### src/rtl/data_type_pkg.sv
// Shared FPU types: op codes, bfloat16 operand type, sequencer state and queue payloads.
package data_type_pkg;

    localparam int unsigned OP_W      = 4;
    localparam int unsigned BF16_W    = 16;
    localparam int unsigned OVF_CNT_W = 8;

    typedef logic [BF16_W-1:0] bf16_t;
    typedef logic [OP_W-1:0]   fpu_op_t;

    localparam fpu_op_t OP_ADD = 4'd0;
    localparam fpu_op_t OP_SUB = 4'd1;
    localparam fpu_op_t OP_MUL = 4'd2;
    localparam fpu_op_t OP_DIV = 4'd3;
    localparam fpu_op_t OP_MIN = 4'd4;
    localparam fpu_op_t OP_MAX = 4'd5;

    typedef enum logic [1:0] {
        ST_IDLE  = 2'd0,
        ST_ISSUE = 2'd1,
        ST_STALL = 2'd2
    } seq_state_e;

    // Command payload without the tag (tag width is a per-instance parameter).
    typedef struct packed {
        fpu_op_t op;
        bf16_t   a;
        bf16_t   b;
    } cmd_body_t;

    // Response payload without the tag.
    typedef struct packed {
        bf16_t data;
        logic  ovf;
    } rsp_body_t;

    localparam int unsigned CMD_BODY_W = $bits(cmd_body_t);
    localparam int unsigned RSP_BODY_W = $bits(rsp_body_t);

endpackage

### src/rtl/sync_fifo.sv
// Single-clock FIFO with head-of-queue read port and occupancy count.
module sync_fifo #(
    parameter int unsigned WIDTH = 8,
    parameter int unsigned DEPTH = 4
) (
    input  logic                     clk_i,
    input  logic                     rst_ni,
    input  logic                     push_i,
    input  logic [WIDTH-1:0]         wdata_i,
    input  logic                     pop_i,
    output logic [WIDTH-1:0]         rdata_o,
    output logic                     empty_o,
    output logic [$clog2(DEPTH):0]   count_o
);

    localparam int unsigned PTR_W = $clog2(DEPTH);
    localparam int unsigned CNT_W = PTR_W + 1;

    logic [WIDTH-1:0] mem_q [DEPTH];
    logic [PTR_W-1:0] wr_ptr_q, wr_ptr_d;
    logic [PTR_W-1:0] rd_ptr_q, rd_ptr_d;
    logic [CNT_W-1:0] count_q, count_d;
    logic             full_c;
    logic             do_push_c;
    logic             do_pop_c;

    assign full_c    = (count_q == CNT_W'(DEPTH));
    assign empty_o   = (count_q == '0);
    assign count_o   = count_q;
    assign rdata_o   = mem_q[rd_ptr_q];
    assign do_push_c = push_i && !full_c;
    assign do_pop_c  = pop_i && !empty_o;

    // Pointer and occupancy update; power-of-two depth lets pointers wrap naturally.
    always_comb begin
        wr_ptr_d = wr_ptr_q;
        rd_ptr_d = rd_ptr_q;
        count_d  = count_q + CNT_W'(do_push_c) - CNT_W'(do_pop_c);
        if (do_push_c) wr_ptr_d = wr_ptr_q + PTR_W'(1);
        if (do_pop_c)  rd_ptr_d = rd_ptr_q + PTR_W'(1);
    end

    // Storage and pointer registers; storage is cleared so the head reads zero after reset.
    always_ff @(posedge clk_i or negedge rst_ni) begin
        if (!rst_ni) begin
            mem_q    <= '{default: '0};
            wr_ptr_q <= '0;
            rd_ptr_q <= '0;
            count_q  <= '0;
        end else begin
            if (do_push_c) mem_q[wr_ptr_q] <= wdata_i;
            wr_ptr_q <= wr_ptr_d;
            rd_ptr_q <= rd_ptr_d;
            count_q  <= count_d;
        end
    end

endmodule

### src/rtl/fpu_req_seq.sv
// Request sequencer: queues FPU commands, drives a combinational FPU core one
// command per cycle, and queues tagged results for an in-order response port.
module fpu_req_seq
    import data_type_pkg::*;
#(
    parameter int unsigned CMD_DEPTH = 4,
    parameter int unsigned RSP_DEPTH = 4,
    parameter int unsigned TAG_W     = 4
) (
    input  logic                 clk_i,
    input  logic                 rst_ni,
    input  logic                 cmd_valid_i,
    output logic                 cmd_ready_o,
    input  logic [OP_W-1:0]      cmd_op_i,
    input  logic [BF16_W-1:0]    cmd_a_i,
    input  logic [BF16_W-1:0]    cmd_b_i,
    input  logic [TAG_W-1:0]     cmd_tag_i,
    output logic [OP_W-1:0]      fpu_op_o,
    output logic [BF16_W-1:0]    fpu_in1_o,
    output logic [BF16_W-1:0]    fpu_in2_o,
    input  logic [BF16_W-1:0]    fpu_out_i,
    input  logic                 fpu_overflow_i,
    output logic                 rsp_valid_o,
    input  logic                 rsp_ready_i,
    output logic [BF16_W-1:0]    rsp_data_o,
    output logic                 rsp_ovf_o,
    output logic [TAG_W-1:0]     rsp_tag_o,
    output logic [OVF_CNT_W-1:0] ovf_cnt_o,
    input  logic                 ovf_clr_i
);

    localparam int unsigned CMD_W     = CMD_BODY_W + TAG_W;
    localparam int unsigned RSP_W     = RSP_BODY_W + TAG_W;
    localparam int unsigned CMD_CNT_W = $clog2(CMD_DEPTH) + 1;
    localparam int unsigned RSP_CNT_W = $clog2(RSP_DEPTH) + 1;

    seq_state_e           state_q, state_d;

    logic [CMD_W-1:0]     cmd_wdata, cmd_rdata;
    logic [CMD_CNT_W-1:0] cmd_cnt, cmd_cnt_nxt;
    logic                 cmd_empty;
    logic                 cmd_push_c;
    logic                 issue_c;
    cmd_body_t            head;
    logic [TAG_W-1:0]     head_tag;

    logic [RSP_W-1:0]     rsp_wdata, rsp_rdata;
    logic [RSP_CNT_W-1:0] rsp_cnt, rsp_cnt_nxt;
    logic                 rsp_empty;
    logic                 rsp_pop_c;
    rsp_body_t            rsp_head;

    cmd_body_t            drive_q, drive_d;
    logic [OVF_CNT_W-1:0] ovf_cnt_q, ovf_cnt_d;

    // Command side: ready whenever the queue has room.
    assign cmd_ready_o = (cmd_cnt != CMD_CNT_W'(CMD_DEPTH));
    assign cmd_push_c  = cmd_valid_i && cmd_ready_o;
    assign cmd_wdata   = {cmd_op_i, cmd_a_i, cmd_b_i, cmd_tag_i};
    assign head        = cmd_rdata[CMD_W-1:TAG_W];
    assign head_tag    = cmd_rdata[TAG_W-1:0];

    // ISSUE is only entered when a head exists and the response queue has a slot.
    assign issue_c     = (state_q == ST_ISSUE) && !cmd_empty;

    // Response side: FPU result captured with the head tag in the issue cycle.
    assign rsp_wdata   = {fpu_out_i, fpu_overflow_i, head_tag};
    assign rsp_valid_o = !rsp_empty;
    assign rsp_pop_c   = rsp_valid_o && rsp_ready_i;
    assign rsp_head    = rsp_rdata[RSP_W-1:TAG_W];
    assign rsp_data_o  = rsp_head.data;
    assign rsp_ovf_o   = rsp_head.ovf;
    assign rsp_tag_o   = rsp_rdata[TAG_W-1:0];

    sync_fifo #(
        .WIDTH (CMD_W),
        .DEPTH (CMD_DEPTH)
    ) u_cmd_fifo (
        .clk_i   (clk_i),
        .rst_ni  (rst_ni),
        .push_i  (cmd_push_c),
        .wdata_i (cmd_wdata),
        .pop_i   (issue_c),
        .rdata_o (cmd_rdata),
        .empty_o (cmd_empty),
        .count_o (cmd_cnt)
    );

    sync_fifo #(
        .WIDTH (RSP_W),
        .DEPTH (RSP_DEPTH)
    ) u_rsp_fifo (
        .clk_i   (clk_i),
        .rst_ni  (rst_ni),
        .push_i  (issue_c),
        .wdata_i (rsp_wdata),
        .pop_i   (rsp_pop_c),
        .rdata_o (rsp_rdata),
        .empty_o (rsp_empty),
        .count_o (rsp_cnt)
    );

    // Next state from next-cycle occupancies; a pop this cycle frees a response slot.
    always_comb begin
        cmd_cnt_nxt = cmd_cnt + CMD_CNT_W'(cmd_push_c) - CMD_CNT_W'(issue_c);
        rsp_cnt_nxt = rsp_cnt + RSP_CNT_W'(issue_c) - RSP_CNT_W'(rsp_pop_c);
        state_d     = ST_IDLE;
        if (cmd_cnt_nxt != '0) begin
            state_d = (rsp_cnt_nxt == RSP_CNT_W'(RSP_DEPTH)) ? ST_STALL : ST_ISSUE;
        end
    end

    // FPU operand drive: head while issuing, otherwise hold the last issued operands.
    always_comb begin
        drive_d = drive_q;
        if (issue_c) drive_d = head;
    end

    assign fpu_op_o  = drive_d.op;
    assign fpu_in1_o = drive_d.a;
    assign fpu_in2_o = drive_d.b;

    // Saturating overflow counter; clear wins over a same-cycle increment.
    always_comb begin
        ovf_cnt_d = ovf_cnt_q;
        if (ovf_clr_i) begin
            ovf_cnt_d = '0;
        end else if (issue_c && fpu_overflow_i && (ovf_cnt_q != '1)) begin
            ovf_cnt_d = ovf_cnt_q + OVF_CNT_W'(1);
        end
    end

    assign ovf_cnt_o = ovf_cnt_q;

    // State, operand-hold and counter registers.
    always_ff @(posedge clk_i or negedge rst_ni) begin
        if (!rst_ni) begin
            state_q   <= ST_IDLE;
            drive_q   <= '0;
            ovf_cnt_q <= '0;
        end else begin
            state_q   <= state_d;
            drive_q   <= drive_d;
            ovf_cnt_q <= ovf_cnt_d;
        end
    end

endmodule

### config.mk
export PLATFORM = ihp-sg13g2
export DESIGN_NAME = fpu_req_seq
export DESIGN_NICKNAME = d
export VERILOG_FILES = /design/src/rtl/data_type_pkg.sv /design/src/rtl/sync_fifo.sv /design/src/rtl/fpu_req_seq.sv
export SDC_FILE = /design/constraint.sdc
export NUM_CORES = 1
export LEC_CHECK = 0
export ABC_AREA = 1
export BUFFER_PORTS_ARGS = -buffer_cell sg13g2_buf_4
export CORE_MARGIN = 25
export CORE_UTILIZATION = 40
export DETAILED_ROUTE_END_ITERATION = 6
export PLACE_DENSITY = 0.71
export SYNTH_ARGS = -nofsm -noshare
export SYNTH_HDL_FRONTEND = slang
export SYNTH_SLANG_ARGS = --single-unit
### constraint.sdc
create_clock -name clk_i -period 1.45 [get_ports clk_i]
set_input_delay 0.0725 -clock clk_i [delete_from_list [all_inputs] [get_ports clk_i]]
set_output_delay 0.0725 -clock clk_i [all_outputs]
set_load 0.05 [all_outputs]
# Yosys cells after proc, flatten, opt, wreduce, memory -nomap -nowiden
# Index checks and enable logic that the tools add are counted.
# totals
mem_bits_rw,0
out_inout_bits,67
word_cells,84
n_memories,0
mem_bits_ro,0
latchBits,0
in_bits,62
ff_bits,304
# classes
n_shift,0
bitwise_logic,4
mul,0
n_reduce_logical,19
mux,17
order_cmp,6
n_addsub,13
n_eq_ne,6
n_div,0
# ops
op,n
$bwmux 160,1
$mux 40,3
$bwmux 84,1
$bmux 40 s2,1
$demux 40 s2,1
$mux 21,3
$bmux 21 s2,1
$demux 21 s2,1
$mux 36,1
$mux 8,2
$add 3x1->3,4
$ge 3x3->1 const B,4
$not 2->3,4
$sub 3x1->3,4
$logic_and 1x1->1,11
$eq 3x3->1 const B,3
$add 2x1->2 const B,4
$add 8x1->8 const B,1
$ne 8x8->1 const B,1
$logic_not 3->1,2
$lt 3x1->1 const B,2
$logic_not 1->1,4
$mux 2,2
$ne 3x3->1 const B,1
3 further kinds,3

# Depth between registers and ports, before layout
# Gate-level depths: netlist of the first run.
# depth
ltp_word,8
ltp_mapped,12
depth_no_buf,11

# Modules after synthesis
# A second synthesis of the first run with hierarchy kept.
# hier_totals
hier_cells,1459
area_unflattened_um2,25735.0
# modules_own_cells
module,cells_per_inst,seq_area_each_um2,n_inst,area_per_inst_um2
sync_fifo (u_cmd_fifo),830,8181.1,1,14582.6
sync_fifo (u_rsp_fifo),457,4458.0,1,7518.1
fpu_req_seq,172,2253.5,1,3634.2

# Worst setup path before layout of the first run
# OpenSTA, ideal clock, no wires.
# synth_path
path_kind,register to register
from,reg u_cmd_fifo.count_q[1] (netlist: u_cmd_fifo.count_o[1])
to,reg drive_q[10] in the netlist's numbering
path_slack_ps,217
setup_ps,172
synth_period_minus_slack_ps,1233
n_path_buf,3
arrival_time_ps,1061
stages_incl_launch_ff,8
path_cell_list,dfrbpq_1 -> nor2_2 -> nand2_1 -> nand2_1 -> buf_4 -> buf_2 -> buf_2 -> mux2_1
# synth_between
elab_chain_cells,4
# synth_lines
item,line,text
start: declaration,sync_fifo.sv:22,"logic [CNT_W-1:0] count_q, count_d;"
start signal: assignment,sync_fifo.sv:54,count_q <= count_d;
$logic_not 3->1,sync_fifo.sv:28,assign empty_o = (count_q == '0);
$logic_not 1->1,fpu_req_seq.sv:64,assign issue_c = (state_q == ST_ISSUE) && !cmd_empty;
$logic_and 1x1->1,fpu_req_seq.sv:64,
$mux 36,fpu_req_seq.sv:116,if (issue_c) drive_d = head;
net fpu_in2_o[10],fpu_req_seq.sv:20,"output logic [BF16_W-1:0] fpu_in2_o,"
end signal: assignment,fpu_req_seq.sv:143,drive_q <= drive_d;
end: declaration,fpu_req_seq.sv:53,"cmd_body_t drive_q, drive_d;"
# The timed path passes the listed nets, and every way through them passes these cells.
# A chain may end at the register's enable or synchronous reset.

# Worst setup path after layout of the first run
# layout_path
from,reg u_cmd_fifo.rd_ptr_q[0]
to,reg drive_q[1] in the netlist's numbering
# layout_between
elab_chain_cells,5
# layout_lines
item,line,text
start: declaration,sync_fifo.sv:21,"logic [PTR_W-1:0] rd_ptr_q, rd_ptr_d;"
start signal: assignment,sync_fifo.sv:53,rd_ptr_q <= rd_ptr_d;
$not 2->3 (not written as such),sync_fifo.sv:30,assign rdata_o = mem_q[rd_ptr_q];
$bmux 40 s2,sync_fifo.sv:30,
$mux 40 (not written as such) (2 in series),sync_fifo.sv:30,
$mux 36,fpu_req_seq.sv:116,
# No other way between the ends. The select of a mux whose other input is x is not followed.

==> flow_summary.ini, run 1 <==
[outcome]
status = finished clean

[timing]
setup_violations = 0
rsz0062_at_grt = yes
finalHoldViolations = 0
fin_hold_ws_ps = 21.2
slew_headroom = 0.893
tns_ps = 0
drv_slew = 0
worst_pin_slew_ps = 269
drv_fanout = 0
fin_crit_ps = 1410
fmax_mhz = 710
clock_skew_ps = 9.07
finalCritPeriodShare = 0.972

[cells_and_area]
final_cells = 1811
nNetsFinal = 1873
postLayoutCellArea_um2 = 31000
drive_gt1_frac = 0.163
num-fill-cells = 3343
multi_input_area_um2 = 8480
regArea_um2 = 14900
num_antenna_cells = 0
area_growth_pct = 24.1

[global_routing]
grt_pass1_wl_mm = 74.8
gr-usage-all-layers = 0.0690
first_global_vias = 11200
grt_max_degree = 9
gr-total-overflow = 0
antenna_found_initial = 0

[yosys]
ys_seq_area_frac = 0.595
yosysWarnings = 1
netlist.area_leader.share = 0.595
synth-seq-cells = 304
muxShareOfSynthArea = 0.0377
synth_comb_area_leader = compound AO/OA/AOI/OAI gates
yosys.cell_count.top_type = o21ai_1
synthTopCellsByArea = dfrbpq_1, o21ai_1, nand2_1
synth_ff_type = dfrbpq_1
synth_xor_area_frac = 0.00754
yosys.area_share.simple = 0.124
syn_nets = 1516
synth-compound-area-share = 0.168
syn_area_um2 = 25000
synth_cell_types = 26
synth_common_cells = o21ai_1, nand2_1, dfrbpq_1, inv_1, a21oi_1
yosysTopAreaCell = dfrbpq_1
syn_area_per_cell_um2 = 17.2
synth_cells = 1454

[route]
antenna_left = 0
drt_iter0_markers = 438
drt-total-wl_mm = 48.3
drc = 0
wl_metal4_um = 770
viasPerCell = 6.07
metal2_length_mm = 25.6
wl_per_cell_um = 26.7
drt_pass1_iterations = 4
route.metal3.wl_mm = 21.9
via_count = 11000

[critical_path]
startpoint_type = register
required_ps = 1630
critPathArrivalTime_ps = 1590
setup.worst_path.class = register to register
worstPathMaxFanout = 7
crit_path_end_kind = register

[placed_design]
dp.final_hpwl_mm = 36.8
placed_area_um2 = 27800
dp_cells = 1707
gp_congestion = 0.531
port_buffers = 128

[die]
rows = 65
die_w_um = 300
io-pin-count = 129
initial_core_util = 0.408
die_h_um = 300
taps = 0
dieArea_um2 = 90000
core_um2 = 61300

[power]
p_per_area_nw_per_um2 = 1300
peakVddDrop_v = 0.0255
p_leak_uw = 2.14
power_uw = 40300

[clock_network]
cts_sinks = 304
h-tree-depth = 3
path_clk_slew_ps = 20
cts_root_buffer = buf_8
clk_latency_ps = 310
cts_buffers = 47
clk_path_buf_depth = 3
cts_tree = done

[min_path]
hold_path_class = input pin to register

[flow_run]
max_cap_viol_count = 0
-- per-layer routing --
| metal | part of all wire | track usage | up-vias |
|---|---|---|---|
| Metal1 | - | - | 5767 |
| Metal2 | 0.53 | 0.167 | 5066 |
| Metal4 | 0.016 | 0 | 2 |
| Metal5 | 0.00021 | 0 | - |
| Metal3 | 0.45 | 0.114 | 165 |
-- registers in the layout, indices dropped and copies added, names as in the netlist, 3 cells and up --
name                flops
ovf_cnt_o               8
u_rsp_fifo.mem_q       84
u_cmd_fifo.count_o      3
u_rsp_fifo.count_o      3
u_cmd_fifo.mem_q      160
drive_q                36
-- layout by cell type, fill, tap and decap left out, drive strengths merged --
cell,n
mux2,52
dfrbpq,304
o21ai,338
buf,420
inv,121
nor3,6
xor2,2
and3,1
nand2b,1
nand2,320
a21oi,93
dlygate4sd3,35
nor2b,10
a22oi,26
nand4,1
nand3,6
nor2,62
nand3b,2
xnor2,11
-- power by group --
group,switching (uW),internal (uW)
combinational,8860,6460
sequential,1270,16900
clock,2390,4450
total,12500,27800
-- worst paths after layout --
check | from | to | slack [ps] | cells after the start
worst max register to register | u_cmd_fifo.rd_ptr_q[0] | drive_q[1] | 40 | 14
worst min register to register | u_cmd_fifo.mem_q[44] | u_cmd_fifo.mem_q[44] | 290 | 2
min in group asynchronous | rst_ni | drive_q[30] | 390 | 2
worst max-delay path | u_cmd_fifo.rd_ptr_q[0] | drive_q[1] | 40 | 14
max in group asynchronous | rst_ni | u_cmd_fifo.mem_q[93] | 460 | 5
worst min-delay path | cmd_b_i[15] | u_cmd_fifo.mem_q[99] | 20 | 3
-- cell families (layout without fill, tap and decap cells) --
logic type	count (synthesis)	count (layout)
DFF	304	304
buffers and inverters	219	576
AOI/OAI and AO/OA	457	457
muxes	52	52
xor gates and xnor gates	13	13
and+or+nand+nor	409	409
-- repair_timing --
| action | 4_1_cts | 5_1_grt |
|---|---|---|
| gates resized for setup | 32 | 73 |
| setup buffers | 3 | 18 |
| pin swaps | 4 | 11 |
| setup endpoints to repair | 41 | 103 |
| endpoints found under the hold margin | 89 | 2 |
| hold buffers | 33 | 2 |
-- layout make-up --
| class | count | share of cell area |
|---|---|---|
| Clock buffer | 49 | 0.0653 |
| Timing Repair Buffer | 406 | 0.160 |
| Sequential cell | 304 | 0.480 |
| Multi-Input combinational cell | 931 | 0.273 |
| Inverter | 121 | 0.0219 |
-- through the flow --
stage	worst slack (ps)	util
after floorplan	217	-
after global placement	100	0.452
after global routing	-58.5	0.506
after CTS	0.367	0.497
after detailed placement	52.3	0.453
final	41.3	0.506
-- critical path: stages (launching register included) --
cell      delay [ps]
dfrbpq_2         210
inv_4             40
buf_8             90
buf_8             80
buf_1             80
a21oi_1           70
o21ai_1           50
o21ai_1           70
mux2_1           160
buf_1             80
buf_1             70
buf_1             70
buf_1             70
buf_1             70
buf_1             70
(Power assumes the default switching activity.)
==> run 2, diff against run 1 <==
--- a/config.mk
+++ b/config.mk
@@ -7,6 +7,7 @@
 export LEC_CHECK = 0
 export ABC_AREA = 1
 export BUFFER_PORTS_ARGS = -buffer_cell sg13g2_buf_4
+export CORE_ASPECT_RATIO = 1.25
 export CORE_MARGIN = 25
 export CORE_UTILIZATION = 40
 export DETAILED_ROUTE_END_ITERATION = 6
==> run 2 against run 1 <==
Compared with the run above: clock skew grew 4.0 ps; maximum frequency grew 2.4%; critical path depth shrank 5; sequential share of layout area shrank 0.82 points; non-clock buffer count grew 6; final area grew 1.7%; critical endpoint is now fpu_in1_o[3]; largest power group unchanged.
==> flow_summary.ini, run 2 (synthesized netlist as in run 1, its figures left out) <==
[global_routing]
antenna_found_initial = 0
grt_pass1_wl_mm = 75.7
gr-usage-all-layers = 0.0690
grt_max_degree = 9
first_global_vias = 11500
gr-total-overflow = 0

[timing]
worst_pin_slew_ps = 257
drv_fanout = 0
finalHoldViolations = 0
fin_crit_ps = 1380
clock_skew_ps = 13.1
finalCritPeriodShare = 0.949
rsz0062_at_grt = yes
fmax_mhz = 727
slew_headroom = 0.897
setup_violations = 0
drv_slew = 0

[critical_path]
cp_common_cell = buf_16
max_stage_delay_ps = 230
worstPathCellList = inv_8 > buf_16 > buf_16 > buf_16 > a21oi_1 > o21ai_1 > o21ai_1 > mux2_1 > buf_4
cp_num_buf_inv = 5
worstPathMaxFanout = 8
cp_top_family = buffers and inverters
crit_path_end_kind = output pin
required_ps = 1380
slowest_stage = dfrbpq_2
cp-startpoint = u_cmd_fifo.rd_ptr_q[0]
critPathArrivalTime_ps = 1300
r2r_start = u_cmd_fifo.count_o[0]
setup.worst_path.class = register to output pin
startpoint_type = register

[clock_network]
cts_root_buffer = buf_8
cts_buffers = 47
path_clk_slew_ps = 30
h-tree-depth = 3
clk_latency_ps = 310
clk_path_buf_depth = 3
cts_sinks = 304
cts_tree = done

[die]
rows = 73
io-pin-count = 129
taps = 0
die_h_um = 330
die_w_um = 274
dieArea_um2 = 90200
initial_core_util = 0.406
core_um2 = 61600

[cells_and_area]
drive_gt1_frac = 0.172
final_common_cell = o21ai_1
postLayoutCellArea_um2 = 31600
reg_top3 = u_cmd_fifo.mem_q: 160 flops, u_rsp_fifo.mem_q: 84 flops, drive_q: 36 flops
nNetsFinal = 1879
final_cell_mix = o21ai_1, nand2_1, dfrbpq_1
num_antenna_cells = 0
area_growth_pct = 26.3
fin_util = 0.513
top_register = u_cmd_fifo.mem_q
largest_register_ffs = 160

[route]
drc = 0
via_count = 11200
antenna_left = 0
drt-total-wl_mm = 48.8
drt_pass1_iterations = 4
drt_iter0_markers = 515
viasPerCell = 6.14
wl_per_cell_um = 26.9

[power]
p_comb_frac = 0.386
swShare = 0.309
p_leak_uw = 2.13
peakVddDrop_v = 0.0208
p_int_uw = 28200
power_uw = 40800
switchingPower_uw = 12600
share_seq_of_total_power = 0.446
p_per_area_nw_per_um2 = 1290
clockPowerShare = 0.168

[placed_design]
gp_congestion = 0.509
port_buffers = 128
dp.final_hpwl_mm = 36.2
placed_area_um2 = 27800

[outcome]
status = finished clean

[min_path]
hold_path_class = input pin to register
hp-start = cmd_b_i[1]

[flow_run]
max_cap_viol_count = 0
[run 2: cell types whose count changed in the layout (fill, tap and decap cells not counted), sizes merged]
cell	delta
dlygate4sd3	+10
buf	-4
[run 2: tightest hold or removal path, stage by stage]
cell     delay (ps)
buf_4            60
inv_1            90
o21ai_1          80
[run 2: area by class of cell]
cell class | instances | area, um^2
flip-flops and latches | 304 | 14900
repair buffers | 412 | 5500
inverters | 121 | 693
fillers | 3372 | 30000
multi-input cells | 931 | 8470
clock buffers | 49 | 2030
[run 2: per-layer routing]
metal | up-vias | global-route usage | wire [um]
Metal5 | - | 0 | 5
Metal4 | 2 | 0 | 462
Metal3 | 140 | 0.110 | 21300
Metal2 | 5220 | 0.172 | 27000
Metal1 | 5788 | - | -
[run 2: final timing paths]
path	end	slack, ps	depth (start not counted)
worst max-delay path	fpu_in1_o[3]	70	9
worst min register to register	u_rsp_fifo.mem_q[70]	290	2
min in group asynchronous	u_cmd_fifo.mem_q[34]	370	2
worst min-delay path	u_cmd_fifo.mem_q[125]	30	3
worst max register to register	u_cmd_fifo.mem_q[88]	110	9
max in group asynchronous	u_rsp_fifo.mem_q[50]	470	5
[run 2: power groups by stage]
stage / logic, uW / registers, uW / clock network, uW
3_5_place_dp: 14000 / 18300 / 0
6_report: 15800 / 18200 / 6850
5_1_grt: 17100 / 18500 / 7190
4_1_cts: 14600 / 18200 / 6920
2_1_floorplan: 9410 / 17900 / 0
3_3_place_gp: 13700 / 18200 / 0
[run 2: stage by stage]
stage | setup WS [ps] | setup TNS, ps | hold slack (ps) | instances
2_1_floorplan | 217 | 0 | 170 | 1454
3_3_place_gp | 50.9 | 0 | 233 | 1702
3_5_place_dp | -7.03 | -7.56 | 239 | 1702
4_1_cts | 2.04 | 0 | 0.268 | 1798
5_1_grt | -46.0 | -419 | 3.55 | 1817
6_report | 74.0 | 0 | 31.3 | 1817
[run 2: timing repair]
item | in CTS | in global routing
resized for setup | 42 | 78
hold buffers | 44 | 1
pin swaps | 2 | 11
setup buffers | 3 | 18
cloned | 0 | 0
endpoints found under the setup margin | 39 | 70
endpoints found under the hold margin | 153 | 1
==> run 3, diff against run 2 <==
--- a/config.mk
+++ b/config.mk
@@ -7,11 +7,13 @@
 export LEC_CHECK = 0
 export ABC_AREA = 1
 export BUFFER_PORTS_ARGS = -buffer_cell sg13g2_buf_4
+export CELL_PAD_IN_SITES_DETAIL_PLACEMENT = 0
+export CELL_PAD_IN_SITES_GLOBAL_PLACEMENT = 1
 export CORE_ASPECT_RATIO = 1.25
 export CORE_MARGIN = 25
 export CORE_UTILIZATION = 40
 export DETAILED_ROUTE_END_ITERATION = 6
-export PLACE_DENSITY = 0.71
+export PLACE_DENSITY = 0.82
 export SYNTH_ARGS = -nofsm -noshare
 export SYNTH_HDL_FRONTEND = slang
 export SYNTH_SLANG_ARGS = --single-unit
==> run 3 against run 2 <==
Compared with the run above: routed wire length shrank 1.1%; largest cell class unchanged; critical path type unchanged; die area unchanged; flip-flop and latch count unchanged; non-clock buffer count rose by 10; critical endpoint is now fpu_in1_o[15].
==> flow_summary.ini, run 3 (synthesized netlist as in run 1, its figures left out) <==
[outcome]
status = finished clean

[clock_network]
clk_path_buf_depth = 3
cts_tree = done
cts_root_buffer = buf_8
clk_latency_ps = 310
h-tree-depth = 3
cts_sinks = 304
cts_buffers = 47
path_clk_slew_ps = 30

[critical_path]
required_ps = 1380
startpoint_type = register
worstPathMaxFanout = 7
critPathArrivalTime_ps = 1350
setup.worst_path.class = register to output pin
crit_path_end_kind = output pin

[power]
peakVddDrop_v = 0.0467
p_leak_uw = 2.14
p_per_area_nw_per_um2 = 1280

[placed_design]
dp_cells = 1714
port_buffers = 128
dp.final_hpwl_mm = 36.6
placed_area_um2 = 27800
gp_congestion = 0.495

[die]
taps = 0
die_w_um = 274
die_h_um = 330
dieArea_um2 = 90200
rows = 73
initial_core_util = 0.406
core_um2 = 61600
io-pin-count = 129

[timing]
fin_crit_ps = 1420
drv_slew = 0
drv_fanout = 0
finalCritPeriodShare = 0.980
slew_headroom = 0.881
rsz0062_at_grt = yes
clock_skew_ps = 6.71
finalHoldViolations = 0
worst_pin_slew_ps = 297
fmax_mhz = 704
setup_violations = 0

[min_path]
hold_path_class = input pin to register

[route]
drt_pass1_iterations = 4
drt_iter0_markers = 479
drt-total-wl_mm = 48.3
via_count = 11000
drc = 0
antenna_left = 0
viasPerCell = 6.03
wl_per_cell_um = 26.4

[cells_and_area]
drive_gt1_frac = 0.167
largest_register_ffs = 160
postLayoutCellArea_um2 = 31200
num-fill-cells = 3402
area_growth_pct = 24.8
top_register = u_cmd_fifo.mem_q
reg_top3 = u_cmd_fifo.mem_q: 160 flops, u_rsp_fifo.mem_q: 84 flops, drive_q: 36 flops
nNetsFinal = 1889
final_cells = 1827
final_cell_mix = o21ai_1, nand2_1, dfrbpq_1
final_common_cell = o21ai_1
num_antenna_cells = 0

[flow_run]
max_cap_viol_count = 0

[global_routing]
grt_pass1_wl_mm = 75.9
gr-usage-all-layers = 0.0693
antenna_found_initial = 0
gr-total-overflow = 0
first_global_vias = 11400
grt_max_degree = 9
## run 3: final cells by class
type,instances,area (um^2),area share
timing repair buffer,422,5170,0.166
multi-input combinational,931,8440,0.270
sequential,304,14900,0.477
inverter,121,680,0.0218
clock buffer,49,2030,0.0649
## run 3: path summary, 6_finish.rpt
path	from	to	slack (ps)	cells after the start
worst max-delay path	u_cmd_fifo.rd_ptr_q[0]	fpu_in1_o[15]	30	8
worst min-delay path	cmd_tag_i[0]	u_cmd_fifo.mem_q[80]	20	3
worst max register to register	u_cmd_fifo.count_o[0]	u_cmd_fifo.mem_q[99]	120	8
worst min register to register	u_cmd_fifo.wr_ptr_q[0]	u_cmd_fifo.wr_ptr_q[0]	280	1
max in group asynchronous	rst_ni	u_rsp_fifo.mem_q[32]	740	5
min in group asynchronous	rst_ni	u_rsp_fifo.mem_q[82]	120	2
## run 3: worst max-delay path, stage by stage, from the launching register on
cell	delay (ps)
dfrbpq_2	210
inv_4	60
buf_16	90
buf_16	70
buf_2	100
o21ai_1	90
o21ai_1	110
mux2_1	180
buf_8	110
## run 3: what timing repair did
item,4_1_cts,5_1_grt
hold buffers,50,0
gates cloned,0,0
setup buffers,5,11
pin swaps,5,10
endpoints found under the setup margin,36,86
endpoints found under the hold margin,173,0
resized for setup,44,41
## run 3: power by group
group,switching (uW),internal [uW]
Combinational,8750,6250
Clock,2380,4450
Sequential,1260,16900
Total,12400,27600
## run 3: per-layer routing
layer   vias up  GRT usage  wire, um
Metal5        -          0         0
Metal4        0          0       298
Metal3       85      0.110     21200
Metal2     5118      0.174     26800
Metal1     5818          -         -
## run 3: metrics by stage
| step | TNS, ps | setup slack, ps | util | total power (uW) | hold slack [ps] |
|---|---|---|---|---|---|
| after floorplan | 0 | 217 | - | 27300 | 170 |
| after global placement | 0 | 135 | 0.452 | 31800 | 236 |
| after global routing | -1060 | -93.6 | 0.507 | 42100 | 4.23 |
| after detailed placement | 0 | 40.5 | 0.452 | 32200 | 234 |
| after CTS | -7.15 | -4.10 | 0.501 | 39600 | 0.868 |
| final | 0 | 29.2 | 0.507 | 40000 | 17.5 |
